$ cat config.mk
export PLATFORM = asap7
export DESIGN_NAME = alu_seq_ctrl
export DESIGN_NICKNAME = d
export VERILOG_FILES = /design/src/rtl/alu_seq_ctrl.sv
export SDC_FILE = /design/constraint.sdc
export NUM_CORES = 1
export LEC_CHECK = 0
export ABC_AREA = 1
export BUFFER_PORTS_ARGS = -buffer_cell BUFx3_ASAP7_75t_R
export CAP_MARGIN = 5
export CORE_ASPECT_RATIO = 1.75
export CORE_MARGIN = 1.5
export CORE_UTILIZATION = 55
export CORNER = TC
export CTS_CLUSTER_DIAMETER = 25
export DETAILED_ROUTE_END_ITERATION = 6
export PLACE_DENSITY = 0.78
export REMOVE_ABC_BUFFERS = 1
export SLEW_MARGIN = 10
export SYNTH_ARGS = -nofsm -noshare
export SYNTH_HDL_FRONTEND = slang
export SYNTH_SLANG_ARGS = --single-unit
export TNS_END_PERCENT = 10
$ cat constraint.sdc
# times in ps, capacitances in fF
create_clock -name clk -period 320 [get_ports clk]
set_input_delay 32 -clock clk [delete_from_list [all_inputs] [get_ports clk]]
set_output_delay 32 -clock clk [all_outputs]
set_load 0.5 [all_outputs]
$ cat src/rtl/alu_seq_ctrl.sv
// Multi-cycle command sequencer driving one shared combinational ALU.
// Builds 32x32 low-word multiply (shift-and-add) and variable-distance shifts.
module alu_seq_ctrl #(
  parameter int unsigned MUL_ITERS = 32
) (
  input  logic        clk,
  input  logic        rst_n,
  input  logic        start,
  input  logic [1:0]  cmd,
  input  logic [31:0] op_a,
  input  logic [31:0] op_b,
  input  logic [4:0]  shamt,
  output logic [31:0] alu_a,
  output logic [31:0] alu_b,
  output logic [2:0]  alu_op,
  input  logic [31:0] alu_result,
  input  logic        alu_cout,
  input  logic        alu_zero,
  output logic        busy,
  output logic        done,
  output logic [31:0] result,
  output logic        carry,
  output logic        err
);

  localparam logic [2:0] OpAdd  = 3'b010;
  localparam logic [2:0] OpShr1 = 3'b100;
  localparam logic [2:0] OpShl1 = 3'b101;
  localparam logic [2:0] OpZero = 3'b110;

  typedef enum logic [2:0] {StIdle, StAdd, StShl, StShr, StSh, StDone} state_e;

  state_e      state_q, state_d;
  logic [31:0] acc_q, acc_d;
  logic [31:0] m_q, m_d;
  logic [31:0] q_q, q_d;
  logic [5:0]  count_q, count_d;
  logic        shl_q, shl_d;
  logic [31:0] result_q, result_d;
  logic        carry_q, carry_d;
  logic        err_q, err_d;
  logic [5:0]  cnt_inc;

  assign cnt_inc = count_q + 6'd1;

  always_ff @(posedge clk or negedge rst_n) begin
    if (!rst_n) begin
      state_q  <= StIdle;
      acc_q    <= '0;
      m_q      <= '0;
      q_q      <= '0;
      count_q  <= '0;
      shl_q    <= 1'b0;
      result_q <= '0;
      carry_q  <= 1'b0;
      err_q    <= 1'b0;
    end else begin
      state_q  <= state_d;
      acc_q    <= acc_d;
      m_q      <= m_d;
      q_q      <= q_d;
      count_q  <= count_d;
      shl_q    <= shl_d;
      result_q <= result_d;
      carry_q  <= carry_d;
      err_q    <= err_d;
    end
  end

  always_comb begin
    state_d  = state_q;
    acc_d    = acc_q;
    m_d      = m_q;
    q_d      = q_q;
    count_d  = count_q;
    shl_d    = shl_q;
    result_d = result_q;
    carry_d  = carry_q;
    err_d    = err_q;
    alu_op   = OpZero;
    alu_a    = '0;
    alu_b    = '0;

    case (state_q)
      StIdle: begin
        if (start) begin
          carry_d = 1'b0;
          err_d   = 1'b0;
          m_d     = op_a;
          unique case (cmd)
            2'b00: begin
              acc_d   = '0;
              q_d     = op_b;
              count_d = '0;
              if (op_b == '0) begin
                result_d = '0;
                state_d  = StDone;
              end else begin
                state_d = op_b[0] ? StAdd : StShl;
              end
            end
            2'b01, 2'b10: begin
              count_d = {1'b0, shamt};
              shl_d   = (cmd == 2'b01);
              if (shamt == '0) begin
                result_d = op_a;
                state_d  = StDone;
              end else begin
                state_d = StSh;
              end
            end
            2'b11: begin
              err_d    = 1'b1;
              result_d = '0;
              state_d  = StDone;
            end
          endcase
        end
      end
      StAdd: begin
        alu_a   = acc_q;
        alu_b   = m_q;
        alu_op  = OpAdd;
        acc_d   = alu_result;
        carry_d = carry_q | alu_cout;
        state_d = StShl;
      end
      StShl: begin
        alu_a   = m_q;
        alu_op  = OpShl1;
        m_d     = alu_result;
        state_d = StShr;
      end
      StShr: begin
        alu_a   = q_q;
        alu_op  = OpShr1;
        q_d     = alu_result;
        count_d = cnt_inc;
        // Stop early once the remaining multiplier bits are all zero.
        if (alu_zero || (32'(cnt_inc) == MUL_ITERS)) begin
          result_d = acc_q;
          state_d  = StDone;
        end else begin
          state_d = alu_result[0] ? StAdd : StShl;
        end
      end
      StSh: begin
        alu_a   = m_q;
        alu_op  = shl_q ? OpShl1 : OpShr1;
        m_d     = alu_result;
        count_d = count_q - 6'd1;
        if (count_q == 6'd1) begin
          result_d = alu_result;
          state_d  = StDone;
        end
      end
      StDone:  state_d = StIdle;
      default: state_d = StIdle;
    endcase
  end

  assign busy   = (state_q != StIdle) && (state_q != StDone);
  assign done   = (state_q == StDone);
  assign result = result_q;
  assign carry  = carry_q;
  assign err    = err_q;

endmodule

==> out/results.txt <==
status: finished with violations
failing checks: setup timing
Clk Latency, worst-skew pair: 89 ps
mapped cell area: 133 µm²
Seq/Total Area, Yosys: 40.0%
CTS tree: done
max cap viols: 0
hold worst-path end: result[0]
syn_area_per_cell: 0.130 µm²
Synth async-reset ratio: 100%
routed len/inst: 2.42 µm
Ys Warns: 1
largest net degree at the start of global routing: 52
vias in the first global route: 11,600
Root Buffer: BUFx4
FILL cells: 1,131
area of the core: 237 µm²
Die Width: 14.7 µm
gr usage total: 14.8%
chip height: 23.5 µm
routability cong.: 0.558
FF-to-FF Start: state_q[1]
register area: 53.1 µm²
CTS max path bufs: 2
Area growth syn-to-layout: 42.1%
Rel. slew slack: 59.0%
VDD IR max: 0.0101 V
Fin. Hold Viols: 0
max-slew violation count: 0
DP Wirelength: 2710 µm
Compound-Gate Fraction of Synth Area: 30.3%
DR iter-0 viols: 232
crit path time final: 365 ps
Post-DRT Antenna Nets: 0
total congestion overflow: 0
Netlist cell types: 30
fmax: 2740 MHz
most frequent cell after synthesis: INVx1
Final #Nets: 1,728
simple-gate area share of the yosys netlist: 19.5%
hold path startpoint: alu_result[0]
Worst Setup Slack, final: -45.2 ps
R2R depth: 12
share of cells above drive strength 1: 42.5%
Clock power frac: 13.0%
WP data arrival: 333 ps
Reg power frac: 24.8%
cells after synthesis: 1,020
adder-cell share of the synthesized area: 0%
Main synth FF type: DFFASRHQNx1
drt drc: 0
hold depth: 5
most common library cells after synthesis: 148 x INVx1, 140 x DFFASRHQNx1, 135 x NOR2x1, 100 x AO21x1, 69 x OAI21x1
Num CTS Buffers: 17
CP Capture Type: output pin
via count: 12,700
IO Count: 211
routed wire length: 4310 µm
CTS Sinks: 140
post-synthesis xor/xnor area fraction: 0.363%
Port Buffers: 210
row count: 75
CP Max Fanout: 10
number of synthesized register bits: 140
cell taking the most area after synthesis: DFFASRHQNx1
Net Switching: 1.72 mW
sw frac: 42.2%
Req. time, crit path: 288 ps
Via density: 7.13
combinational group share of total power: 62.2%
Die ar.: 347 µm²
flop2flop setup slack: -26 ps
Power Total: 4.08 mW
Reg-to-Reg End: result[28]
internal cell power: 2.36 mW
Starting Density: 55.9%
Worst-Margin Slew: 131 ps
post-layout util: 79.4%
CTS clk-pin slew, worst paths: 15 ps
class of the worst hold path: input port to flip-flop
PwrDens: 21,700 nW/µm²
Pleak: 153 nW
Clock Skew: 8.17 ps
largest family of logic cells by synthesized area: compound AO/OA/AOI/OAI gates
H-tree Lvls: 4
RSZ-0062 raised after global routing: true
crit start category: flip-flop
post-synth top area share: 40.0%
Final Cycle Share: 114%
Multi-input gate area: 66.7 µm²
Crit Path Class: flip-flop to output pin
Diodes inserted: 0
first-pass GRT wire length: 6320 µm
ranking of synthesized cells by area: DFFASRHQNx1 40%, NOR2x1 8.9%, AO21x1 6.6%
TritonRoute pass-1 iters: 6
Final setup viols: 114
## critical path: stages, from the launching register on
cell,delay (ps)
DFFASRHQNx1,79
NAND2x2,30
NOR2x2,14
AO21x2,35
BUFx6f,25
AO221x1,36
BUFx3,21
## through the flow
stage | area (µm²) | setup TNS (ps) | setup slack, ps | instances | hold WS (ps)
finish | 188 | -3211 | -45.2 | 1782 | 4.40
global route | 188 | -4418 | -57.3 | 1782 | 0.223
CTS | 184 | -2392 | -43.1 | 1739 | 0.124
detailed placement | 161 | 0 | 4.97 | 1498 | 53.8
global placement | 161 | 0 | 12.7 | 1498 | 54.6
floorplan | 133 | -50236 | -416 | 1085 | 10.8
## placed cells by master, fill, tap and decap left out, types with 6 or more instances in the layout
cell,Yosys,layout
BUFx8,0,6
AO32x1,33,33
TIEHIx1,1,140
BUFx6f,5,25
OA21x2,68,68
INVx2,7,8
OR3x1,7,6
BUFx3,10,245
OAI21x1,69,69
AOI22x1,38,38
DFFASRHQNx1,140,140
BUFx10,0,26
NOR2x1,135,131
AND2x2,37,37
AOI21x1,9,9
AND3x1,36,36
BUFx4,0,6
AO21x2,9,11
NOR2x2,5,9
BUFx2,57,228
AO221x1,32,32
INVx1,148,146
AO21x1,100,98
NAND2x2,6,6
NAND2x1,55,55
## routing by layer
metal  GRT usage [%]  wire length (µm)  vias up
M3              33.7              2330     1289
M4              3.48               621      188
M2              29.7              1160     6753
M7                 0                 0        -
M6                 0                 0        0
M1                 -                 -     4476
M5              4.37               191        0
## layout make-up
cell class                      instances  area share [%]
Clock buffer                           28            2.69
Clock inverter                          3           0.132
Inverter                              157            3.76
Multi-Input combinational cell        648            35.4
Sequential cell                       140            28.2
Tap cell                              150            2.32
Tie cell                              140            3.25
Timing Repair Buffer                  516            24.3
## power by group through the flow
stage                     registers (mW)  clock network, mW  logic, mW
final                               1.01              0.528       2.54
after global routing                1.02              0.544       2.63
after global placement              1.02                  0       2.31
after floorplan                     1.02                  0       1.54
after detailed placement            1.02                  0       2.33
after CTS                           1.01              0.527       2.49
## cells by family (layout without fill, tap and decap cells)
group,count (synthesis),in the layout
AO/OA/AOI/OAI,360,360
XOR/XNOR,3,3
buffers and inverters,231,704
flip-flops,140,140
other,1,140
AND/OR/NAND/NOR,285,285
## state kept, by name, indices dropped and copies added, names as in the netlist
register	cells
result	32
state_q	3
acc_q	32
err	1
shl_q	1
q_q	32
count_q	6
m_q	32
carry	1
## worst max-delay path by stage
stage,start,endpoint,slack [ps],cells past startpoint
2_1_floorplan,state_q[2],result[0],-416,9
3_3_place_gp,state_q[0],result[8],13,10
3_5_place_dp,state_q[0],result[28],5,10
4_1_cts,state_q[1],alu_a[14],-43,8
5_1_grt,state_q[1],alu_a[12],-57,8
6_report,state_q[0],alu_a[7],-45,6
## timing repair
item	CTS	global route
endpoints found under the hold margin	189	46
hold buffers	185	40
setup endpoints to repair	69	170
resized for setup	50	6
pin swaps	8	3
setup buffers	16	2
gates cloned	9	0
Note: power is estimated with default switching activity, not from simulation.
